$ cat src/rtl/pulse_gen_prog.sv
// ---------------------------------------------------------------------------
// pulse_gen_prog
//
// Programmable tick generator with two modes:
//   - periodic: a one-cycle pulse every period_reg+1 enabled cycles
//   - one-shot: a single pulse period_reg+2 cycles after start, busy while
//     the shot is in flight
// The terminal count (period_reg) is loadable at runtime.
//
// Optional build macro:
//   PULSE_GEN_RETRIGGER_EN - when defined, start while busy restarts the
//                            one-shot interval (retriggerable timeout).
//                            When undefined, start while busy is ignored.
//
// Ports:
//   clk     in   system clock, all logic on posedge
//   rst     in   synchronous reset, active-high, overrides all inputs
//   en      in   count enable; low holds the counter and state
//   mode    in   0 = periodic, 1 = one-shot
//   start   in   one-shot trigger strobe (ignored in periodic mode)
//   load    in   period load strobe
//   period  in   new terminal count, sampled when load=1
//   pulse   out  registered tick, one cycle wide
//   busy    out  one-shot in progress
//   count   out  current counter value
// ---------------------------------------------------------------------------
module pulse_gen_prog #(
  parameter int unsigned           CNT_W          = 24,
  parameter logic [CNT_W-1:0]      DEFAULT_PERIOD = 24'd12_499_999
) (
  input  logic             clk,
  input  logic             rst,
  input  logic             en,
  input  logic             mode,
  input  logic             start,
  input  logic             load,
  input  logic [CNT_W-1:0] period,
  output logic             pulse,
  output logic             busy,
  output logic [CNT_W-1:0] count
);

  typedef enum logic {
    IDLE = 1'b0,
    RUN  = 1'b1
  } state_t;

  localparam logic [CNT_W-1:0] CNT_ONE = {{(CNT_W-1){1'b0}}, 1'b1};

  state_t           state_q,  state_d;
  logic [CNT_W-1:0] cnt_q,    cnt_d;
  logic [CNT_W-1:0] period_q, period_d;
  logic             pulse_q,  pulse_d;
  logic             busy_q,   busy_d;
  // Previous value of the mode input, used to detect a mode change.
  logic             mode_q;

  logic mode_chg;
  logic terminal;
  logic retrig;

  assign mode_chg = (mode != mode_q);
  assign terminal = (cnt_q == period_q);

`ifdef PULSE_GEN_RETRIGGER_EN
  assign retrig = mode & start;
`else
  assign retrig = 1'b0;
`endif

  always_comb begin
    state_d  = state_q;
    cnt_d    = cnt_q;
    period_d = period_q;
    pulse_d  = 1'b0;

    if (load) begin
      // Load always restarts the count and suppresses any tick this cycle.
      period_d = period;
      cnt_d    = '0;
      if (state_q == RUN && mode_chg) begin
        state_d = IDLE;
      end else if (state_q == IDLE && mode && start && en) begin
        // Load + start together launch the shot with the new period.
        state_d = RUN;
      end
    end else if (state_q == RUN && mode_chg) begin
      state_d = IDLE;
      cnt_d   = '0;
    end else begin
      case (state_q)
        IDLE: begin
          if (en && (!mode || start)) begin
            state_d = RUN;
            cnt_d   = '0;
          end
        end
        RUN: begin
          if (retrig) begin
            // Aborted interval: restart from zero, no pulse.
            cnt_d = '0;
          end else if (en) begin
            if (terminal) begin
              cnt_d   = '0;
              pulse_d = 1'b1;
              if (mode) begin
                state_d = IDLE;
              end
            end else begin
              cnt_d = cnt_q + CNT_ONE;
            end
          end
        end
        default: begin
          state_d = IDLE;
          cnt_d   = '0;
        end
      endcase
    end

    // busy is only meaningful for a one-shot; it drops with the pulse
    // because the terminal count moves the state back to IDLE.
    busy_d = (state_d == RUN) && mode;
  end

  always_ff @(posedge clk) begin
    if (rst) begin
      state_q  <= IDLE;
      cnt_q    <= '0;
      period_q <= DEFAULT_PERIOD;
      pulse_q  <= 1'b0;
      busy_q   <= 1'b0;
      // Track mode during reset so leaving reset is not seen as a change.
      mode_q   <= mode;
    end else begin
      state_q  <= state_d;
      cnt_q    <= cnt_d;
      period_q <= period_d;
      pulse_q  <= pulse_d;
      busy_q   <= busy_d;
      mode_q   <= mode;
    end
  end

  assign pulse = pulse_q;
  assign busy  = busy_q;
  assign count = cnt_q;

endmodule

$ cat config.mk
export PLATFORM = asap7
export DESIGN_NAME = pulse_gen_prog
export DESIGN_NICKNAME = d
export VERILOG_FILES = /design/src/rtl/pulse_gen_prog.sv
export SDC_FILE = /design/constraint.sdc
export NUM_CORES = 1
export LEC_CHECK = 0
export ABC_AREA = 1
export BUFFER_PORTS_ARGS = -buffer_cell BUFx4_ASAP7_75t_R
export CAP_MARGIN = 40
export CORE_MARGIN = 1
export CORE_UTILIZATION = 45
export CORNER = TC
export CTS_CLUSTER_SIZE = 16
export DETAILED_ROUTE_END_ITERATION = 7
export PLACE_DENSITY = 0.63
export SLEW_MARGIN = 20
export SYNTH_ARGS = -nofsm -noshare
export SYNTH_HDL_FRONTEND = slang
export SYNTH_SLANG_ARGS = --single-unit
$ cat constraint.sdc
# times in ps, capacitances in fF
create_clock -name clk -period 675 [get_ports clk]
set_input_delay 33.75 -clock clk [delete_from_list [all_inputs] [get_ports clk]]
set_output_delay 33.75 -clock clk [all_outputs]
set_load 2 [all_outputs]
---- After elaboration in Yosys (flattened, before gate mapping) ----
Cells that the tools add are included.
storage, ports and cells
  register bits ........................... 52
  input port bits ......................... 30
  output and inout port bits .............. 26
  word-level logic and storage cells ...... 38
operators by class
  $add $sub $neg .......................... 1
  eq/ne operators ......................... 4
  mux-type cells .......................... 14
  bitwise gates (word level) .............. 2
  reductions and logical operators ........ 11
operators with widths
  operator                 count
  $mux W24                 3
  $pmux W24 S2             1
  $add A24 B1 Y24 const B  1
  $eq A24 B24 Y1           1
  $mux W1                  9
  $logic_and A1 B1 Y1      6
  $reduce_or A5 Y1         1
  $reduce_or A3 Y1         1
  $ne A2 B1 Y1 const B     1
  $ne A2 B2 Y1 const B     1
  $not A1 Y1               2
  $pmux W1 S2              1
  $reduce_and A2 Y1        1
  $logic_not A1 Y1         1
  $logic_or A1 B1 Y1       1
  $ne A1 B1 Y1             1

---- Longest topological paths before layout ----
Gate-level depths: netlist (run 1).
  depth after elaboration ................. 8
  depth in mapped cells ................... 10
  depth with buffers taken out ............ 9

---- Worst setup path before layout (run 1) ----
Ideal clock, no wire load.
  path type ............................... reg2reg
  start point ............................. register cnt_q[12] (netlist: count[12])
  end point ............................... register cnt_q[13] (netlist: count[13])
  setup time .............................. 20.6 ps
  arrival ................................. 282.8 ps
  required time ........................... 654.4 ps
  slack ................................... 371.5 ps
  stages on the path, launching flop included .. 10
  path buffers ............................ 1
  period minus slack after synthesis ...... 303.5 ps
  cell sequence ........................... DFFHQNx1 -> XNOR2x2 -> NAND2x1 -> NOR2x1 -> NAND2x1 -> NOR2x1 -> AOI21x1 -> OAI21x1 -> BUFx12f -> NOR3x2
between the ends
  longest elaborated chain between the ends .. 4
  elaborated cells on any way between the ends .. 5
  classes of those cells .................. add/sub (1); eq/ne (1); mux (3)
RTL lines
  what                                               RTL line  source
  from (decl)                                        51        logic [CNT_W-1:0] cnt_q, cnt_d;
  from (signal assigned)                             137       cnt_q <= cnt_d;
  $add A24 B1 Y24 or $eq A24 B24 Y1 (tied branches)  110, 63
  $mux W24 *                                         103       if (terminal) begin
  $mux W24 *                                         102       end else if (en) begin
  $pmux W24 S2 *                                     91        case (state_q)
Mark *: on every way between the ends. The rest lies on a longest branch, timed or not. The select of a mux whose other input is x is not followed.
A chain may end at the register's enable or synchronous reset.

---- Worst setup path in the final report (run 1) ----
  start point ............................. register cnt_q[12] (netlist: count[12])
  end point ............................... register cnt_q[22] (netlist: count[22])
Same word-level chain as after synthesis.

==> flow_summary.yaml, run 1 <==
setup_path:
  crit_fanout: 17
  startpoint: "count[12]"
  crit_path_end_kind: "register"
  crit_required_ps: 716
  worstReg2RegStart: "count[12]"
  critPathArrivalTime_ps: 369
  timing_worst_setup_path_type: "reg2reg"
  critPathLaunchType: "register"
sta:
  relSlewSlack: 0.5782
  tightest_slew_ps: 135.0
  final_max_slew_viol_count: 0
  setup_tns_ps: 0
  fin_ws_ps: 347.1
  hold_viol: 0
  period_needed_ps: 327.9
  clock_skew_ps: 6.781
  fmax_mhz: 3050
  whs_ps: 5.572
  finalCritPeriodShare: 0.4857
  setup_viol: 0
  rsz0062_at_grt: "false"
floorplanning:
  fp.dieW_um: 12.32
  ioPinCount: 56
  die_area_um2: 151.8
  initial_core_util: 0.4679
  row_count: 37
  coreArea_um2: 102.5
  die_h_um: 12.32
synthesis:
  yosysTopAreaCell: "DFFHQNx1"
  ys_ff_latch: 52
  synthCells: 349
  ys_types: 27
  synth.area.top_cells: "DFFHQNx1 32%, XOR2x2 9.0%, NOR2x1 7.7%"
  ys_seq_area_frac: 0.3162
  avgSynthCellArea_um2: 0.1374
  synth_area_um2: 47.95
  netlist.area_leader.share: 0.3162
  synth_nets: 379
  ys_warn_count: 1
cells_and_area:
  syn2layout_area_growth_pct: 18.09
  post-route-util: 0.5525
  drive_gt1_frac: 0.3738
  n_antenna_cell: 0
  nNetsFinal: 451
clocking:
  clkTransAtPathRegs_ps: 46
  numCtsBuffers: 5
  h-tree-depth: 2
  clockRootBuffer: "BUFx2"
  ctsResizeCount: 0
  hold_buffers: 18
  cts_max_path_buffers: 2
  clock_latency_ps: 58
  cts_sinks: 52
  cts_setup_buffers: 0
  cts_tree: "done"
grt:
  grt_pass1_vias: 2947
  overflow: 0
  grt_usage: 0.06790
  grt_max_degree: 37
  grt_pass1_wl_um: 1343
detailed_routing:
  wl_m4_um: 46
  wirelength_um: 812
  drcViolationCount: 0
  vias: 2876
  avgViaCountPerCell: 5.822
  route.detailed.wl_per_inst_um: 1.644
  ant_nets: 0
  top_layer_used: "M5"
  m3_length_um: 387
  drtPass1Iterations: 2
  drt_iter0_drc: 51
  wl_m2_um: 350
power:
  power_mw: 0.1656
  ir_drop_uv: 1198
  power_density_mw_per_mm2: 2923
  power_leakage_nw: 47.97
hold_path:
  hold_start: "en"
  worstHoldPathType: "in2reg"
outcome:
  outcome: "complete, no violations"
place:
  dp_hpwl_um: 647.2
  dp_slack_ps: 357.3
  numPortBuffers: 55
  globalplace.congestion: 0.5310
run:
  maxCapViolCount: 0
-- sequential cells by signal, indices dropped and copies added, names as in the netlist --
register / cells
period_q: 24
count: 24
busy: 1
state_q: 1
mode_q: 1
pulse: 1
-- per-stage QoR --
| stage | cell area [um2] | cells |
|---|---|---|
| CTS | 56.63 | 494 |
| global route | 56.63 | 494 |
| floorplan | 47.95 | 349 |
| global placement | 54.88 | 470 |
| finish | 56.63 | 494 |
| detailed placement | 54.88 | 470 |
-- area by class of cell --
class | count | area [um2]
clock buffers | 5 | 0.3645
clock inverters | 1 | 0.07290
fillers | 565 | 45.87
inverters | 37 | 1.633
multi-input cells | 251 | 30.22
flip-flops and latches | 52 | 15.16
well taps | 74 | 2.158
repair buffers | 74 | 7.013
-- critical path, cell delays in order, from the launching register on --
cell      delay (ps)
DFFHQNx1          80
XNOR2x2           43
NAND2x1           15
NOR2x1            13
NAND2x1           13
NOR2x1            17
AOI21x1           29
OAI21x1           15
BUFx3             53
NOR3x1            21
-- cells in the final DEF (no fill, tap or decap), drive strengths merged --
master / instances
BUF: 79
DFFHQN: 52
NOR2: 52
NAND2: 41
INV: 38
XOR2: 27
AOI21: 25
XNOR2: 25
OAI21: 20
AND2: 12
NAND3: 12
OA211: 9
NOR3: 9
AO21: 7
OA21: 5
AND3: 4
OAI22: 1
AND4: 1
AND5: 1
-- power breakdown --
group          total, mW  switching (mW)  internal (mW)
Clock             0.0361          0.0278        0.00834
Combinational     0.0316          0.0152         0.0163
Sequential        0.0979         0.00424         0.0936
Total              0.166          0.0473          0.118
-- synthesized netlist by cell type, drive strengths merged --
cell type,instances
NAND3,12
AO21,7
DFFHQN,52
AND4,1
XNOR2,25
XOR2,27
NAND2,41
OA21,5
AOI21,25
NOR3,9
BUF,9
OA211,9
INV,37
AND3,4
OAI22,1
NOR2,52
AND5,1
OAI21,20
AND2,12
-- kinds of logic (layout without fill, tap and decap cells) --
group	after synthesis	after routing	share of synthesized area
AND/OR/NAND/NOR	132	132	0.2940
AO/OA/AOI/OAI	67	67	0.1578
XOR/XNOR	52	52	0.1785
flip-flops	52	52	0.3162
buffers and inverters	46	117	0.05351
-- per-layer routing --
metal | vias to the layer above | global-route usage
M1 | 1220 | -
M2 | 1534 | 0.1560
M3 | 86 | 0.1362
M4 | 36 | 0.02248
M5 | 0 | 0.01695
M6 | 0 | 0
M7 | - | 0
-- final timing paths --
check | endpoint | slack [ps] | depth (start not counted)
worst max-delay path | count[22] | 347 | 9
worst min-delay path | pulse | 6 | 2
worst max register to register | count[22] | 347 | 9
worst min register to register | period_q[20] | 53 | 1
No activity file was read; power rests on OpenSTA's default activity.
==> inputs of run 2 (changes only) <==
==> constraint.sdc (replaced) <==
# times in ps, capacitances in fF
create_clock -name clk -period 340 [get_ports clk]
set_input_delay 17 -clock clk [delete_from_list [all_inputs] [get_ports clk]]
set_output_delay 17 -clock clk [all_outputs]
set_load 2 [all_outputs]
==> run 2 against run 1 <==
Net effect:
- non-clock buffer count is 52 higher
- sequential cell count stayed put
- global-route usage is 0.71 points higher
- clock-buffer cell count is 2 higher
- design area is 7.9% higher
- utilization is 4.4 points higher
- clock skew is 0.53 ps higher
- clock power grew to 3.1 times the previous value
- die area stayed put
- setup slack worse by 320 ps
- routed wire length is 8.6% higher
==> flow_summary.yaml, run 2 (synthesis results as in run 1) <==
floorplanning:
  die_h_um: 12.32
  initial_core_util: 0.4679
  coreArea_um2: 102.5
  die_area_um2: 151.8
  row_count: 37
  fp.dieW_um: 12.32
  ioPinCount: 56
power:
  power_leakage_nw: 53.17
  power_mw: 0.3810
  ir_drop_uv: 4942
  power_density_mw_per_mm2: 6235
place:
  dp_cells: 476
  numPortBuffers: 55
  dp_hpwl_um: 668.9
  dp_slack_ps: 29.67
  globalplace.congestion: 0.5276
  place_area_um2: 55.46
cells_and_area:
  nFillCells: 582
  nNetsFinal: 503
  post-route-util: 0.5962
  drive_gt1_frac: 0.4451
  n_antenna_cell: 0
  layout_commonest_cell: "BUFx2"
  final_area_um2: 61.10
  layoutNonFillerInstCount: 548
  syn2layout_area_growth_pct: 27.42
  final_cell_mix: "70 x BUFx2, 55 x BUFx4, 52 x DFFHQNx1"
sta:
  fin_ws_ps: 22.13
  fmax_mhz: 3146
  tightest_slew_ps: 136.3
  relSlewSlack: 0.5741
  rsz0062_at_grt: "false"
  period_needed_ps: 317.9
  whs_ps: 5.648
  clock_skew_ps: 7.315
  finalCritPeriodShare: 0.9349
  setup_tns_ps: 0
  final_max_slew_viol_count: 0
  hold_viol: 0
  setup_viol: 0
clocking:
  cts_max_path_buffers: 2
  numCtsBuffers: 5
  clock_latency_ps: 63
  h-tree-depth: 2
  cts_sinks: 52
  clockRootBuffer: "BUFx2"
  clkTransAtPathRegs_ps: 50
  ctsResizeCount: 0
  cts_tree: "done"
outcome:
  outcome: "complete, no violations"
setup_path:
  crit_path_end_kind: "register"
  critPathArrivalTime_ps: 367
  timing_worst_setup_path_type: "reg2reg"
  r2r_slack_ps: 22
  critPathLaunchType: "register"
  crit_fanout: 5
  regToRegEndpoint: "count[12]"
  worstReg2RegStart: "count[2]"
  startpoint: "count[2]"
  crit_end: "count[12]"
  crit_required_ps: 389
  rr_worst_depth: 8
detailed_routing:
  wirelength_um: 882
  drcViolationCount: 0
  route.detailed.wl_per_inst_um: 1.609
  avgViaCountPerCell: 5.818
  vias: 3188
  drtPass1Iterations: 3
  drt_iter0_drc: 34
  ant_nets: 0
hold_path:
  worstHoldPathType: "in2reg"
grt:
  overflow: 0
  grt_usage: 0.07504
  grt_pass1_wl_um: 1456
  grt_pass1_vias: 3219
  grt_max_degree: 25
run:
  maxCapViolCount: 0
## run 2: cell count changes in the layout (fill, tap and decap cells not counted), sizes merged
| cell | delta |
|---|---|
| BUF | +54 |
## run 2: layout make-up
type	instances	area, um2	share of cell area
clock buffers	7	0.8748	0.01432
clock inverters	1	0.1021	0.001670
inverters	37	1.633	0.02672
multi-input cells	251	30.22	0.4946
flip-flops and latches	52	15.16	0.2482
well taps	74	2.158	0.03531
repair buffers	126	10.95	0.1792
## run 2: how the worst min path moves through the flow
stage                     from      endpoint  slack (ps)  cells past startpoint
CTS                 period[16]  period_q[16]           1                      3
detailed placement        mode        mode_q          36                      1
floorplan                 mode        mode_q           6                      0
finish                    load   period_q[1]           6                      3
global placement          mode        mode_q          36                      1
global route              load   period_q[0]           5                      3
## run 2: what timing repair did
item                                    CTS  global route
hold buffers                             56             8
endpoints found under the setup margin    0             0
endpoints found under the hold margin    28             8
setup buffers                             0             0
## run 2: routing by layer
layer | share of wire | vias up | GRT usage | wire [um]
M6 | 0 | 0 | 0 | 0
M1 | - | 1327 | - | -
M3 | 0.49 | 114 | 0.1513 | 435
M7 | 0 | - | 0 | 0
M5 | 0.039 | 0 | 0.02488 | 34
M4 | 0.062 | 37 | 0.02407 | 55
M2 | 0.40 | 1710 | 0.1664 | 356
## run 2: critical path, cell delays in order, from the launching register on
cell	delay, ps
DFFHQNx1	83
NOR2x1	30
NAND2x1	32
NOR2x1	21
NAND3x1	25
NOR2x1	28
NAND2x1	36
XOR2x2	38
NOR2x2	10
## run 2: report_power, final
group          internal, mW  switching, mW  total, mW
logic                0.0408         0.0337     0.0746
registers             0.186        0.00830      0.194
clock network        0.0490         0.0632      0.112
==> inputs of run 3 (changes only) <==
==> constraint.sdc (replaced) <==
# times in ps, capacitances in fF
create_clock -name clk -period 340 [get_ports clk]
set_input_delay 0 -clock clk [delete_from_list [all_inputs] [get_ports clk]]
set_output_delay 0 -clock clk [all_outputs]
set_load 2 [all_outputs]
==> run 3 against run 2 <==
Net effect:
- utilization up 1.4 points
- hold slack better by 0.20 ps
- via count up 2.6%
- setup slack worse by 1.2 ps
- design area up 2.3%
- die area unchanged
- sequential power about the same
- critical endpoint unchanged
- highest routed layer unchanged
==> flow_summary.yaml, run 3 (synthesis results as in run 1) <==
sta:
  setup_viol: 0
  hold_viol: 0
  tightest_slew_ps: 133.1
  setup_tns_ps: 0
  fin_ws_ps: 20.93
  whs_ps: 5.851
  finalCritPeriodShare: 0.9384
  final_max_slew_viol_count: 0
  clock_skew_ps: 5.686
  period_needed_ps: 319.1
  fmax_mhz: 3134
  rsz0062_at_grt: "false"
  relSlewSlack: 0.5839
clocking:
  cts_tree: "done"
  cts_max_path_buffers: 2
  h-tree-depth: 2
  clkTransAtPathRegs_ps: 46
  clock_latency_ps: 59
  numCtsBuffers: 5
  clockRootBuffer: "BUFx2"
  cts_setup_buffers: 0
  cts_sinks: 52
setup_path:
  crit_path_end_kind: "register"
  worstReg2RegStart: "count[2]"
  startpoint: "count[2]"
  critPathLaunchType: "register"
  crit_required_ps: 386
  timing_worst_setup_path_type: "reg2reg"
  crit_fanout: 5
  critPathArrivalTime_ps: 365
floorplanning:
  ioPinCount: 56
  fp.dieW_um: 12.32
  die_h_um: 12.32
  row_count: 37
  die_area_um2: 151.8
  coreArea_um2: 102.5
  initial_core_util: 0.4679
place:
  dp_slack_ps: 29.38
  place_area_um2: 55.37
  dp_cells: 475
  globalplace.congestion: 0.5228
  dp_hpwl_um: 662.8
  numPortBuffers: 55
cells_and_area:
  layoutNonFillerInstCount: 572
  post-route-util: 0.6097
  nFillCells: 577
  n_antenna_cell: 0
  syn2layout_area_growth_pct: 30.31
  final_area_um2: 62.49
  drive_gt1_frac: 0.4719
  multi_input_area_um2: 30.22
  layout_commonest_cell: "BUFx2"
  seq_area_um2: 15.16
  final_cell_mix: "96 x BUFx2, 55 x BUFx4, 52 x DFFHQNx1"
  nNetsFinal: 527
grt:
  overflow: 0
  grt_pass1_wl_um: 1475
  grt_usage: 0.07563
  grt_max_degree: 25
  grt_pass1_vias: 3333
power:
  p_seq_frac: 0.545
  power_leakage_nw: 54.32
  power_density_mw_per_mm2: 5708
  clkPwrFrac: 0.232
  power_switching_mw: 0.09966
  netSwitchingFraction: 0.2794
  p_comb_frac: 0.224
  p_int_mw: 0.2570
  ir_drop_uv: 2817
  power_mw: 0.3567
hold_path:
  worstHoldPathType: "in2reg"
  hold_start: "load"
detailed_routing:
  ant_nets: 0
  drt_iter0_drc: 23
  route.detailed.wl_per_inst_um: 1.545
  wirelength_um: 884
  avgViaCountPerCell: 5.717
  drcViolationCount: 0
  vias: 3270
  drtPass1Iterations: 2
run:
  maxCapViolCount: 0
outcome:
  outcome: "complete, no violations"
## run 3: changes by cell type in the layout (fill, tap and decap cells not counted), sizes merged
cell and change:
INV -1, BUF +25
## run 3: final cells by class
class	instances	area share
timing repair buffer	150	0.2030
tap	74	0.03453
sequential	52	0.2427
clock buffer	8	0.01003
inverter	37	0.02613
multi-input combinational	251	0.4837
## run 3: what timing repair did
item	in CTS	in global routing
setup endpoints to repair	0	0
endpoints found under the hold margin	28	1
hold buffers	88	1
resized for setup	0	0
## run 3: path summary, 6_finish.rpt
check                       to  slack (ps)  cells after the start
setup / recovery     count[12]          21                      8
hold / removal     period_q[1]           6                      4
setup reg to reg     count[12]          21                      8
hold reg to reg   period_q[20]          69                      2
## run 3: critical path, stage by stage, from the launching register on
cell and delay (ps):
DFFHQNx1 83, NOR2x1 30, NAND2x1 32, NOR2x1 20, NAND3x1 25, NOR2x1 28, NAND2x1 37, XOR2x2 38
NOR2x2 10
## run 3: power groups by stage
stage / Sequential [mW] / Clock, mW / Combinational, mW
finish: 0.194 / 0.0826 / 0.0798
global route: 0.195 / 0.0897 / 0.0837
CTS: 0.194 / 0.0852 / 0.0797
detailed placement: 0.202 / 0 / 0.0615
global placement: 0.202 / 0 / 0.0612
floorplan: 0.202 / 0 / 0.0469
## run 3: layer usage
layer  global-route usage  wire (um)  vias up
M7                      0          0        -
M6                      0          0        0
M5                0.02515         38        0
M4                0.02327         55       36
M3                 0.1582        439      122
M2                 0.1619        350     1735
M1                      -          -     1377
